## src/rtl/fifo_stim_gen.sv

```systemverilog
// Write-side traffic generator: pushes a ramp or Galois-LFSR sequence into a
// buffer write port, honouring full backpressure and a programmable idle gap.
module fifo_stim_gen #(
   parameter int                 DATA_W = 8,
   parameter int                 CNT_W  = 8,
   parameter int                 GAP_W  = 4,
   parameter logic [DATA_W-1:0]  TAPS   = 8'hB8,
   parameter logic [DATA_W-1:0]  SEED   = 8'h5A
) (
   input  logic                     refclk,
   input  logic                     rst_n,
   input  logic                     start,
   input  logic                     abort,
   input  logic                     mode,
   input  logic [CNT_W-1:0]         num_items,
   input  logic [GAP_W-1:0]         gap,
   input  logic signed [DATA_W-1:0] start_val,
   input  logic                     full,
   output logic                     wr_en,
   output logic signed [DATA_W-1:0] wr_data,
   output logic                     busy,
   output logic                     done,
   output logic [CNT_W-1:0]         pushed_cnt
);

   typedef enum logic [1:0] {
      S_IDLE,
      S_PUSH,
      S_GAP,
      S_DONE
   } state_e;

   localparam logic [DATA_W-1:0] DATA_ONE = DATA_W'(1);
   localparam logic [CNT_W-1:0]  CNT_ONE  = CNT_W'(1);
   localparam logic [GAP_W-1:0]  GAP_ONE  = GAP_W'(1);

   state_e              state_q, state_d;
   logic [DATA_W-1:0]   wr_data_q, wr_data_d;
   logic [CNT_W-1:0]    pushed_cnt_q, pushed_cnt_d;
   logic [CNT_W-1:0]    num_q, num_d;
   logic [GAP_W-1:0]    gap_q, gap_d;
   logic [GAP_W-1:0]    gcnt_q, gcnt_d;
   logic                mode_q, mode_d;
   logic                busy_q, busy_d;
   logic                done_q, done_d;
   logic                push;
   logic [DATA_W-1:0]   next_val;

   // Abort must suppress the strobe in the very cycle it is seen.
   assign push = (state_q == S_PUSH) && !full && !abort;

   assign next_val = mode_q ? ((wr_data_q >> 1) ^ (wr_data_q[0] ? TAPS : '0))
                            : (wr_data_q + DATA_ONE);

   always_comb begin
      // NOTE: every signal gets a default first so no path leaves it unassigned (no latches).
      state_d      = state_q;
      wr_data_d    = wr_data_q;
      pushed_cnt_d = pushed_cnt_q;
      num_d        = num_q;
      gap_d        = gap_q;
      gcnt_d       = gcnt_q;
      mode_d       = mode_q;

      unique case (state_q)
         S_IDLE: begin
            if (start && !abort) begin
               pushed_cnt_d = '0;
               if (num_items == '0) begin
                  state_d = S_DONE;
               end else begin
                  num_d   = num_items;
                  gap_d   = gap;
                  mode_d  = mode;
                  wr_data_d = (mode && (start_val == '0)) ? SEED : start_val;
                  state_d = S_PUSH;
               end
            end
         end
         S_PUSH: begin
            if (push) begin
               pushed_cnt_d = pushed_cnt_q + CNT_ONE;
               wr_data_d    = next_val;
               if (pushed_cnt_d == num_q) begin
                  state_d = S_DONE;
               end else if (gap_q != '0) begin
                  state_d = S_GAP;
                  gcnt_d  = gap_q;
               end
            end
         end
         S_GAP: begin
            if (gcnt_q == GAP_ONE) state_d = S_PUSH;
            else                   gcnt_d  = gcnt_q - GAP_ONE;
         end
         S_DONE: state_d = S_IDLE;
         default: state_d = S_IDLE;
      endcase

      if (abort && (state_q != S_IDLE)) state_d = S_IDLE;
   end

   // busy/done are registered from the next state so they line up with it.
   assign busy_d = (state_d == S_PUSH) || (state_d == S_GAP);
   assign done_d = (state_d == S_DONE);

   always_ff @(posedge refclk or negedge rst_n) begin
      if (!rst_n) begin
         state_q      <= S_IDLE;
         wr_data_q    <= '0;
         pushed_cnt_q <= '0;
         num_q        <= '0;
         gap_q        <= '0;
         gcnt_q       <= '0;
         mode_q       <= 1'b0;
         busy_q       <= 1'b0;
         done_q       <= 1'b0;
      end else begin
         // NOTE: non-blocking assignments so every flop samples pre-edge values.
         state_q      <= state_d;
         wr_data_q    <= wr_data_d;
         pushed_cnt_q <= pushed_cnt_d;
         num_q        <= num_d;
         gap_q        <= gap_d;
         gcnt_q       <= gcnt_d;
         mode_q       <= mode_d;
         busy_q       <= busy_d;
         done_q       <= done_d;
      end
   end

   assign wr_en      = push;
   assign wr_data    = wr_data_q;
   assign busy       = busy_q;
   assign done       = done_q;
   assign pushed_cnt = pushed_cnt_q;

endmodule

```

## config.mk

```make
export PLATFORM = asap7
export DESIGN_NAME = fifo_stim_gen
export DESIGN_NICKNAME = d
export VERILOG_FILES = /design/src/rtl/fifo_stim_gen.sv
export SDC_FILE = /design/constraint.sdc
export NUM_CORES = 1
export LEC_CHECK = 0
export BUFFER_PORTS_ARGS = -buffer_cell BUFx2_ASAP7_75t_R
export CAP_MARGIN = 20
export CORE_ASPECT_RATIO = 0.9
export CORE_MARGIN = 1.2
export CORE_UTILIZATION = 52
export CORNER = WC
export DETAILED_ROUTE_END_ITERATION = 7
export GPL_TIMING_DRIVEN = 0
export PLACE_DENSITY = 0.78
export SYNTH_ARGS = -nofsm -noshare
export SYNTH_HDL_FRONTEND = slang
export SYNTH_SLANG_ARGS = --single-unit
```

## constraint.sdc

```tcl
# times in ps, capacitances in fF
create_clock -name refclk -period 450 [get_ports refclk]
set_clock_uncertainty 15 [all_clocks]
set_input_delay 90 -clock refclk [delete_from_list [all_inputs] [get_ports refclk]]
set_output_delay 90 -clock refclk [all_outputs]
set_load 3 [all_outputs]
```

==> impl_metrics.sql, run 1 <==
INSERT INTO impl_metrics (metric_group, metric, value, unit) VALUES
('grt', 'groute.layer.m2.usage', '20.5', '%'),
('setup_path', 'timing.setup.critical_path_class', 'flip-flop to flip-flop', ''),
('sta', 'setup_tns', '-580', 'ps'),
('power', 'clock_share_of_power', '9.5', '%'),
('setup_path', 'cell_with_the_largest_stage_delay_on_the_worst_path', 'DFFASRHQNx1_ASAP7_75t_R', ''),
('setup_path', 'crit-reg2reg-capture', 'gcnt_q[1]$_DFFE_PN0P_', ''),
('floorplan', 'fp.dieW', '11.2', 'µm'),
('grt', 'grt_start_max_net_pins', '38', ''),
('sta', 'post-route-min-period', '539', 'ps'),
('route', 'drt_pass1_iterations', '3', ''),
('clock_network', 'clock_latency_late_sink', '81', 'ps'),
('setup_path', 'cp.arrival', '574', 'ps'),
('grt', 'groute.layer.m3.usage', '15.9', '%'),
('synthesis', 'compound_gate_portion_of_the_synthesized_area', '24.5', '%'),
('power', 'vdd_ir_drop_max', '3.40', 'mV'),
('run', 'drv.max_cap_violation_count', '0', ''),
('layout', 'syn2layout_area_growth', '26.5', '%'),
('power', 'power.switching', '0.000213', 'W'),
('outcome', 'outcome', 'complete, but fails checks', ''),
('sta', 'finalWorstSetupSlack', '-89.5', 'ps'),
('placed_design', 'dp_worst_setup_slack', '-88.0', 'ps'),
('route', 'ant_nets', '0', ''),
('clock_network', 'cts.sinks', '37', ''),
('grt', 'global_route.usage.total', '8.58', '%'),
('route', 'route.m4.wl', '102', 'µm'),
('setup_path', 'worst-r2r-cell-count', '8', ''),
('placed_design', 'place.detailed.hpwl', '579', 'µm'),
('min_path', 'hold_path_class', 'primary input to flip-flop', ''),
('synthesis', 'ys_dominant_reg_cell', 'DFFASRHQNx1_ASAP7_75t_R', ''),
('route', 'detailedRoute.firstIterationViolations', '142', ''),
('grt', 'grt_remaining_overflow', '0', ''),
('sta', 'max_freq', '1.85', 'GHz'),
('floorplan', 'die-height', '10.3', 'µm'),
('sta', 'grt_setup_unrepaired', 'yes', ''),
('sta', 'timing.final.setup_violations', '9', ''),
('sta', 'max-slew-margin-rel', '21.2', '%'),
('synthesis', 'synth.yosys.seq_area_share', '38.7', '%'),
('outcome', 'violations_in_the_final_reports', 'setup timing', ''),
('clock_network', 'tritoncts', 'built', ''),
('synthesis', 'dominant_combinational_cell_family_by_area_after_synthesis', 'simple AND/OR/NAND/NOR gates', ''),
('synthesis', 'synth_simple_gate_area_share', '24.6', '%'),
('route', 'detailed_route_wire_length_per_cell', '1.82', 'µm'),
('setup_path', 'cp.required', '484', 'ps'),
('synthesis', 'yosys.area_share.xor_xnor', '4.42', '%'),
('floorplan', 'std_cell_rows', '28', ''),
('route', 'total_via_count_in_the_routed_design', '2979', ''),
('clock_network', 'worst_setup_hold_path_clk_slew', '54', 'ps'),
('route', 'm3RoutedLength', '379', 'µm'),
('setup_path', 'setup.worst_path.start_class', 'flip-flop', ''),
('synthesis', 'ys_types', '35', ''),
('clock_network', 'cts_inserted_buffers', '5', ''),
('synthesis', 'ys_seq_elements', '37', ''),
('floorplan', 'io-pin-count', '45', ''),
('sta', 'layout_worst_path_cycle_share', '120', '%'),
('sta', 'timing.final.max_slew_violations', '0', ''),
('layout', 'total_area_of_sequential_cells', '14.0', 'µm²'),
('setup_path', 'cp-end-kind', 'flip-flop', ''),
('setup_path', 'reg2reg_from', 'pushed_cnt[0]$_DFFE_PN0P_', ''),
('setup_path', 'r2r_setup_slack', '-89', 'ps'),
('layout', 'nets', '414', ''),
('sta', 'tightestPinTransition', '252', 'ps'),
('power', 'net_sw_share', '40.3', '%'),
('floorplan', 'area_of_the_die', '116', 'µm²'),
('layout', 'filler_cell_count', '382', ''),
('synthesis', 'synth_area', '36.2', 'µm²'),
('power', 'p_leak', '480', 'nW'),
('layout', 'multiInputGateArea', '19.6', 'µm²'),
('clock_network', 'h-tree-depth', '2', ''),
('layout', 'postLayoutCellArea', '45.9', 'µm²'),
('setup_path', 'path_cells', 'OR5x1 -> BUFx6f -> NAND3x1 -> AND4x1 -> AND3x2 -> AO21x2 -> OR3x1 -> AO22x2', ''),
('clock_network', 'cts-root-to-sink-buffers', '2', '');
-- power groups by stage --
stage,clock (W),combinational (W),sequential [W]
floorplan,0,0.000251,0.000157
global route,0.0000527,0.000337,0.000160
global placement,0,0.000291,0.000162
detailed placement,0,0.000294,0.000163
finish,0.0000505,0.000322,0.000156
CTS,0.0000505,0.000311,0.000156
-- what timing repair did --
item                       4_1_cts  5_1_grt
hold buffers                     0        0
setup endpoints to repair       27       26
setup buffers                   13       15
gates cloned                     1        0
pin swaps                       12       12
resized for setup                6        9
-- how the worst min path moves through the flow --
stage / startpoint / endpoint / slack (ps) / cells past startpoint
floorplan: rst_n / busy$_DFF_PN0_ / 47 / 0
global placement: wr_data[5]$_DFFE_PN0P_ / wr_data[5]$_DFFE_PN0P_ / 87 / 1
detailed placement: wr_data[5]$_DFFE_PN0P_ / wr_data[5]$_DFFE_PN0P_ / 88 / 1
CTS: num_items[2] / num_q[2]$_DFFE_PN0P_ / 16 / 2
global route: num_items[2] / num_q[2]$_DFFE_PN0P_ / 14 / 2
finish: num_items[2] / num_q[2]$_DFFE_PN0P_ / 18 / 2
-- logic make-up after synthesis --
kind of cell / after synthesis
simple gates: 96
compound gates: 82
buf+inv: 49
xor+xnor: 10
flops: 37
other cells: 1
-- sequential cells by signal, summed over array words and instances (netlist names) --
| register | cells |
|---|---|
| gap_q | 4 |
| num_q | 8 |
| gcnt_q | 4 |
| mode_q | 1 |
| busy | 1 |
| state_q | 2 |
| wr_data | 8 |
| done | 1 |
| pushed_cnt | 8 |
-- layout make-up --
cell class	instances	share of cell area (%)
timing repair buffer	73	11.9
multi-input combinational	188	42.7
sequential	37	30.6
tap	56	3.56
inverter	35	3.43
buffer	11	2.48
clock buffer	8	1.84
tie	37	3.53
-- stage by stage --
stage,utilization (%),power (W),hold WS [ps],instances
2_1_floorplan,-,0.000408,46.8,311
3_3_place_gp,64.7,0.000453,86.8,411
3_5_place_dp,64.7,0.000458,87.8,411
4_1_cts,67.7,0.000518,16.4,432
5_1_grt,69.4,0.000550,14.2,445
6_report,69.4,0.000529,17.7,445
-- synth_stat cells, drive strengths merged, types with 7 or more instances --
cell type,count,area share (%)
NOR2,11,2.7
AND2,15,3.8
AO21,36,8.7
OAI21,9,2.9
NAND2,15,3.8
OR3,14,3.4
AND4,7,2.0
OA21,10,2.8
INV,35,4.2
BUF,14,3.4
DFFASRHQN,37,39
AND3,17,4.1
OR2,8,1.9
-- worst max-delay path: cells and delay by family (launching register included) --
kind | cells | cell delay (ps)
and+or+nand+nor | 5 | 242
DFF | 1 | 126
AOI/OAI and AO/OA | 2 | 86
buffers and inverters | 1 | 38
-- routing by layer --
metal / part of all wire (%) / vias to the layer above
M4: 13 / 24
M2: 38 / 1602
M3: 47 / 212
M7: 0 / -
M1: - / 1141
M5: 2.8 / 0
M6: 0 / 0
Note: power is estimated with default switching activity, not from simulation.
==> run 2, diff against run 1 <==
Settings changed: PLACE_DENSITY 0.78 to 0.88.
==> impl_metrics.sql, run 2 (synthesis gave the netlist of run 1 again) <==
INSERT INTO impl_metrics (metric_group, metric, value, unit) VALUES
('setup_path', 'crit_path_max_fanout', '7', ''),
('floorplan', 'io-pin-count', '45', ''),
('layout', 'n_antenna_cell', '0', ''),
('setup_path', 'cell_with_the_largest_stage_delay_on_the_worst_path', 'DFFASRHQNx1_ASAP7_75t_R', ''),
('sta', 'tightestPinTransition', '252', 'ps'),
('sta', 'timing.final.setup_violations', '9', ''),
('clock_network', 'clock_latency_late_sink', '84', 'ps'),
('min_path', 'hold_path_class', 'primary input to flip-flop', ''),
('clock_network', 'h-tree-depth', '2', ''),
('sta', 'layout_worst_path_cycle_share', '115', '%'),
('grt', 'grt_start_max_net_pins', '38', ''),
('power', 'powerDensity', '11500', 'nW/µm²'),
('outcome', 'outcome', 'complete, but fails checks', ''),
('run', 'drv.max_cap_violation_count', '0', ''),
('clock_network', 'cts-root-to-sink-buffers', '2', ''),
('route', 'wl', '805', 'µm'),
('clock_network', 'cts_root_buf', 'BUFx2_ASAP7_75t_R', ''),
('setup_path', 'critical-path-top-cell-by-count', 'OR3x1_ASAP7_75t_R', ''),
('setup_path', 'worstPathBufferInverterCount', '1', ''),
('clock_network', 'cts_inserted_buffers', '5', ''),
('sta', 'finalWorstSetupSlack', '-65.3', 'ps'),
('clock_network', 'worst_setup_hold_path_clk_slew', '61', 'ps'),
('placed_design', 'routabilityCongestion', '0.616', ''),
('route', 'ant_nets', '0', ''),
('floorplan', 'design.core.area', '66.1', 'µm²'),
('route', 'total_via_count_in_the_routed_design', '3022', ''),
('sta', 'setup_tns', '-384', 'ps'),
('route', 'vias_per_cell', '6.78', ''),
('floorplan', 'std_cell_rows', '28', ''),
('sta', 'post-route-min-period', '515', 'ps'),
('setup_path', 'path_cells', 'OR5x1 -> BUFx6f -> OR3x1 -> AND4x1 -> AND2x2 -> AO21x2 -> OR3x1 -> AOI22x1', ''),
('layout', 'postLayoutCellArea', '46.1', 'µm²'),
('power', 'vdd_ir_drop_max', '3.32', 'mV'),
('sta', 'worst_hold_slack', '9.66', 'ps'),
('clock_network', 'cts.sinks', '37', ''),
('placed_design', 'place_area', '42.8', 'µm²'),
('placed_design', 'place.detailed.hpwl', '579', 'µm'),
('route', 'detailedRoute.firstIterationViolations', '92', ''),
('sta', 'grt_setup_unrepaired', 'yes', ''),
('grt', 'first_global_vias', '2761', ''),
('floorplan', 'die-height', '10.3', 'µm'),
('setup_path', 'timing.setup.critical_path_class', 'flip-flop to flip-flop', ''),
('layout', 'layout.cells.most_common', 'BUFx2_ASAP7_75t_R', ''),
('setup_path', 'cp.required', '490', 'ps'),
('setup_path', 'cp-end-kind', 'flip-flop', ''),
('layout', 'syn2layout_area_growth', '27.1', '%'),
('floorplan', 'initial_utilization', '54.8', '%'),
('floorplan', 'area_of_the_die', '116', 'µm²'),
('floorplan', 'fp.dieW', '11.2', 'µm'),
('setup_path', 'critPathMaxStageDelay', '112', 'ps'),
('sta', 'final_hold_viol_count', '0', ''),
('outcome', 'violations_in_the_final_reports', 'setup timing', ''),
('route', 'detailed_route_wire_length_per_cell', '1.80', 'µm'),
('setup_path', 'path_delay_family', 'simple AND/OR/NAND/NOR gates', ''),
('layout', 'most-common-layout-cells', '78 x BUFx2_ASAP7_75t_R, 37 x DFFASRHQNx1_ASAP7_75t_R, 37 x TIEHIx1_ASAP7_75t_R', ''),
('clock_network', 'tritoncts', 'built', ''),
('grt', 'grt_remaining_overflow', '0', ''),
('setup_path', 'cp.arrival', '555', 'ps'),
('layout', 'nets', '415', ''),
('setup_path', 'setup.worst_path.start_class', 'flip-flop', ''),
('sta', 'max-slew-margin-rel', '21.3', '%'),
('grt', 'wire_length_of_the_first_global_routing_pass', '1290', 'µm'),
('sta', 'max_freq', '1.94', 'GHz'),
('route', 'drcViolationCount', '0', ''),
('power', 'p_total', '0.000530', 'W'),
('sta', 'timing.final.max_slew_violations', '0', ''),
('route', 'drt_pass1_iterations', '4', ''),
('power', 'p_leak', '486', 'nW'),
('placed_design', 'port-buffer-count', '44', ''),
('grt', 'global_route.usage.total', '8.51', '%'),
('layout', 'drive_gt1_share', '39.7', '%');
[run 2: final cells by class]
type	instances	area [µm²]
buffer	12	1.21
clock buffer	7	0.714
clock inverter	1	0.117
fill	333	20.1
inverter	35	1.59
multi-input combinational	188	19.6
sequential	37	14.0
tap	56	1.63
tie	37	1.62
timing repair buffer	73	5.57
[run 2: timing repair]
item,4_1_cts,5_1_grt
hold buffers,0,0
resized for setup,11,4
setup buffers,20,9
pin swaps,17,8
gates cloned,0,1
setup endpoints to repair,29,22
[run 2: path summary, 6_finish.rpt]
check,start,end,slack [ps],cells after the start
setup / recovery,pushed_cnt[4]$_DFFE_PN0P_,gcnt_q[3]$_DFFE_PN0P_,-65,8
hold reg to reg,wr_data[5]$_DFFE_PN0P_,wr_data[5]$_DFFE_PN0P_,89,1
hold / removal,gap[3],gap_q[3]$_DFFE_PN0P_,10,2
max in group asynchronous,rst_n,wr_data[2]$_DFFE_PN0P_,327,1
min in group asynchronous,rst_n,num_q[1]$_DFFE_PN0P_,28,1
setup reg to reg,pushed_cnt[4]$_DFFE_PN0P_,gcnt_q[3]$_DFFE_PN0P_,-65,8
[run 2: per-layer routing]
layer | share of wire (%) | up-vias | routed length [µm] | global-route usage (%)
M1 | - | 1143 | - | -
M2 | 35 | 1588 | 284 | 20.9
M3 | 46 | 261 | 370 | 15.8
M4 | 15 | 30 | 122 | 2.49
M5 | 3.4 | 0 | 27 | 2.44
M6 | 0 | 0 | 0 | 0
M7 | 0 | - | 0 | 0
[run 2: per-stage QoR]
step / setup WS (ps) / instances / utilization, %
3_3_place_gp: -82.9 / 411 / 64.7
2_1_floorplan: -60.8 / 311 / -
3_5_place_dp: -87.4 / 411 / 64.7
5_1_grt: -70.9 / 446 / 69.6
4_1_cts: -72.7 / 437 / 68.5
6_report: -65.3 / 446 / 69.6
[run 2: report_power, final]
part	total (W)	switching (W)	leakage [nW]	internal [W]
clock network	0.0000498	0.0000278	13.4	0.0000220
logic	0.000325	0.000155	389	0.000170
registers	0.000155	0.0000331	83.5	0.000122
total	0.000530	0.000216	486	0.000314
==> run 3, diff against run 2 <==
Settings changed: ABC_AREA set to 1, CORE_UTILIZATION 52 to 53, PLACE_DENSITY 0.88 to 0.89.
==> impl_metrics.sql, run 3 <==
INSERT INTO impl_metrics (metric_group, metric, value, unit) VALUES
('sta', 'tightestPinTransition', '250', 'ps'),
('layout', 'total_area_of_sequential_cells', '14.0', 'µm²'),
('layout', 'most-common-layout-cells', '71 x BUFx2_ASAP7_75t_R, 41 x INVx1_ASAP7_75t_R, 37 x AO21x1_ASAP7_75t_R, 37 x DFFASRHQNx1_ASAP7_75t_R, 37 x TIEHIx1_ASAP7_75t_R', ''),
('floorplan', 'initial_utilization', '56.3', '%'),
('synthesis', 'ys_types', '34', ''),
('sta', 'setup_tns', '-456', 'ps'),
('synthesis', 'synth.top_cells.by_area', 'DFFASRHQNx1_ASAP7_75t_R 35%, AO21x1_ASAP7_75t_R 8.1%, NOR2x1_ASAP7_75t_R 7.4%', ''),
('synthesis', 'ys_dominant_reg_cell', 'DFFASRHQNx1_ASAP7_75t_R', ''),
('clock_network', 'worst_setup_hold_path_clk_slew', '60', 'ps'),
('sta', 'timing.final.max_slew_violations', '0', ''),
('min_path', 'hold_path_class', 'primary input to flip-flop', ''),
('grt', 'grt_start_max_net_pins', '38', ''),
('layout', 'syn2layout_area_growth', '22.0', '%'),
('synthesis', 'synth-async-reset-ratio', '100', '%'),
('outcome', 'outcome', 'complete, but fails checks', ''),
('synthesis', 'synth-warning-count', '1', ''),
('clock_network', 'h-tree-depth', '2', ''),
('sta', 'final_hold_viol_count', '0', ''),
('synthesis', 'ys_seq_elements', '37', ''),
('synthesis', 'synth_simple_gate_area_share', '27.6', '%'),
('grt', 'groute.layer.m3.usage', '15.6', '%'),
('grt', 'gr-usage-m4', '2.37', '%'),
('setup_path', 'critPathMaxStageDelay', '120', 'ps'),
('sta', 'grt_setup_unrepaired', 'yes', ''),
('synthesis', 'synth.yosys.seq_area_share', '35.1', '%'),
('sta', 'max-slew-margin-rel', '21.8', '%'),
('synthesis', 'yosys.area.top_type', 'DFFASRHQNx1_ASAP7_75t_R', ''),
('route', 'wl', '757', 'µm'),
('synthesis', 'ys_top_cells_by_count', '41 x INVx1_ASAP7_75t_R, 37 x AO21x1_ASAP7_75t_R, 37 x DFFASRHQNx1_ASAP7_75t_R', ''),
('power', 'vdd_ir_drop_max', '2.84', 'mV'),
('layout', 'filler_cell_count', '360', ''),
('setup_path', 'cell_with_the_largest_stage_delay_on_the_worst_path', 'DFFASRHQNx1_ASAP7_75t_R', ''),
('route', 'detailed_route_wire_length_per_cell', '1.61', 'µm'),
('grt', 'groute.layer.m2.usage', '17.9', '%'),
('sta', 'max_freq', '1.93', 'GHz'),
('run', 'drv.max_cap_violation_count', '0', ''),
('layout', 'drive_gt1_share', '34.1', '%'),
('setup_path', 'critical-path-top-cell-by-count', 'OAI21x1_ASAP7_75t_R', ''),
('placed_design', 'port-buffer-count', '44', ''),
('route', 'vias_per_cell', '6.39', ''),
('clock_network', 'cts_root_buf', 'BUFx2_ASAP7_75t_R', ''),
('floorplan', 'die-height', '10.6', 'µm'),
('floorplan', 'area_of_the_die', '123', 'µm²'),
('placed_design', 'routabilityCongestion', '0.570', ''),
('synthesis', 'yosys.area.top_type_share', '35.1', '%'),
('setup_path', 'cp.arrival', '560', 'ps'),
('grt', 'most_utilized_layer_in_the_global_route_result', 'M2', ''),
('grt', 'global_route.usage.total', '7.87', '%'),
('layout', 'n_antenna_cell', '0', ''),
('synthesis', 'dominant_combinational_cell_family_by_area_after_synthesis', 'simple AND/OR/NAND/NOR gates', ''),
('sta', 'worst_hold_slack', '9.71', 'ps'),
('layout', 'multiInputGateArea', '22.9', 'µm²'),
('sta', 'timing.final.setup_violations', '8', ''),
('grt', 'first_global_vias', '2786', ''),
('synthesis', 'yosys.area_share.xor_xnor', '6.13', '%'),
('floorplan', 'io-pin-count', '45', ''),
('synthesis', 'yosysMostFrequentCell', 'INVx1_ASAP7_75t_R', ''),
('placed_design', 'place_area', '46.5', 'µm²'),
('clock_network', 'clock_latency_late_sink', '83', 'ps'),
('setup_path', 'timing.setup.critical_path_class', 'flip-flop to flip-flop', ''),
('grt', 'wire_length_of_the_first_global_routing_pass', '1280', 'µm'),
('route', 'drt_pass1_iterations', '6', ''),
('clock_network', 'cts.sinks', '37', ''),
('placed_design', 'dp_worst_setup_slack', '-96.2', 'ps'),
('power', 'powerDensity', '10100', 'nW/µm²'),
('synthesis', 'synth_fa_ha_area_share', '0', '%'),
('sta', 'finalWorstSetupSlack', '-69.3', 'ps'),
('clock_network', 'cts_inserted_buffers', '5', ''),
('clock_network', 'cts-root-to-sink-buffers', '2', ''),
('sta', 'post-route-min-period', '519', 'ps'),
('setup_path', 'cp-end-kind', 'flip-flop', ''),
('clock_network', 'cts_hold_buf', '0', ''),
('outcome', 'violations_in_the_final_reports', 'setup timing', ''),
('synthesis', 'syn_inst', '304', ''),
('layout', 'nets', '436', ''),
('synthesis', 'synth_area_per_cell', '0.132', 'µm²'),
('placed_design', 'place.detailed.hpwl', '580', 'µm'),
('power', 'p_total', '0.000491', 'W'),
('route', 'ant_nets', '0', ''),
('layout', 'postLayoutCellArea', '48.8', 'µm²'),
('setup_path', 'crit_path_max_fanout', '6', ''),
('layout', 'layout.cells.most_common', 'BUFx2_ASAP7_75t_R', ''),
('setup_path', 'setup.worst_path.start_class', 'flip-flop', ''),
('grt', 'grt_remaining_overflow', '0', ''),
('power', 'p_leak', '488', 'nW'),
('route', 'drcViolationCount', '0', ''),
('synthesis', 'synth_area', '40.0', 'µm²'),
('synthesis', 'compound_gate_portion_of_the_synthesized_area', '23.5', '%'),
('sta', 'layout_worst_path_cycle_share', '115', '%'),
('route', 'detailedRoute.firstIterationViolations', '110', ''),
('floorplan', 'fp.dieW', '11.6', 'µm'),
('setup_path', 'cp.required', '491', 'ps'),
('floorplan', 'design.core.area', '71.0', 'µm²'),
('route', 'total_via_count_in_the_routed_design', '2999', ''),
('clock_network', 'tritoncts', 'built', ''),
('setup_path', 'r2r_setup_slack', '-69', 'ps'),
('floorplan', 'std_cell_rows', '29', ''),
('setup_path', 'path_cells', 'NOR2x2 -> NAND3x2 -> BUFx6f -> OAI21x1 -> INVx1 -> OAI21x1 -> NAND2x2 -> NAND2x1 -> OAI21x1 -> AOI21x1 -> NAND2x1 -> NAND2x2', '');
-- run 3: changes by cell type in the layout (fill, tap and decap cells not counted), moves of 8 or more --
cell / before / now
OR3x1_ASAP7_75t_R: 14 / 6
NOR2x1_ASAP7_75t_R: 11 / 34
OAI21x1_ASAP7_75t_R: 9 / 17
AND3x1_ASAP7_75t_R: 16 / 4
AOI21x1_ASAP7_75t_R: 3 / 12
INVx1_ASAP7_75t_R: 31 / 41
-- run 3: timing repair --
item,in CTS,in global routing
endpoints found under the setup margin,14,25
setup buffers,17,2
hold endpoints to repair,0,0
pin swaps,5,9
gates resized for setup,7,5
-- run 3: area by class of cell --
type,count,area share (%)
clock buffer,5,0.747
timing repair buffer,63,9.75
tap,58,3.47
tie,37,3.32
sequential,37,28.8
multi-input combinational,208,46.9
clock inverter,3,0.538
buffer,12,2.15
inverter,46,4.33
-- run 3: worst paths after layout --
check / start / endpoint / cells after the start
worst max register to register: pushed_cnt[0]$_DFFE_PN0P_ / gcnt_q[2]$_DFFE_PN0P_ / 12
max in group asynchronous: rst_n / pushed_cnt[0]$_DFFE_PN0P_ / 1
worst max-delay path: pushed_cnt[0]$_DFFE_PN0P_ / gcnt_q[2]$_DFFE_PN0P_ / 12
min in group asynchronous: rst_n / wr_data[1]$_DFFE_PN0P_ / 1
worst min-delay path: gap[2] / gap_q[2]$_DFFE_PN0P_ / 2
worst min register to register: wr_data[6]$_DFFE_PN0P_ / wr_data[6]$_DFFE_PN0P_ / 1
-- run 3: power breakdown --
part | total (W) | switching, W | internal [W]
sequential | 0.000142 | 0.0000298 | 0.000113
combinational | 0.000309 | 0.000161 | 0.000147
clock | 0.0000397 | 0.0000278 | 0.0000119
total | 0.000491 | 0.000219 | 0.000272
-- run 3: logic make-up after synthesis --
kind of cell | count (synthesis)
xor gates and xnor gates | 15
other | 1
DFF | 37
AOI/OAI and AO/OA | 90
buffers and inverters | 58
and+or+nand+nor | 103
-- run 3: critical path: cells and delay by family (launching register included) --
family	cells	cell delay, ps
AOI/OAI and AO/OA	4	115
buffers and inverters	2	57
DFF	1	120
and+or+nand+nor	6	182
-- run 3: per-layer routing --
metal  wire [µm]  part of all wire (%)
M2           265                    35
M3           385                    51
M4            73                   9.6
M5            33                   4.4
M6             0                     0
M7             0                     0
-- run 3: per-stage QoR --
stage	util, %	cells
global route	68.7	469
CTS	68.3	467
global placement	65.4	442
finish	68.7	469
detailed placement	65.4	442
floorplan	-	340
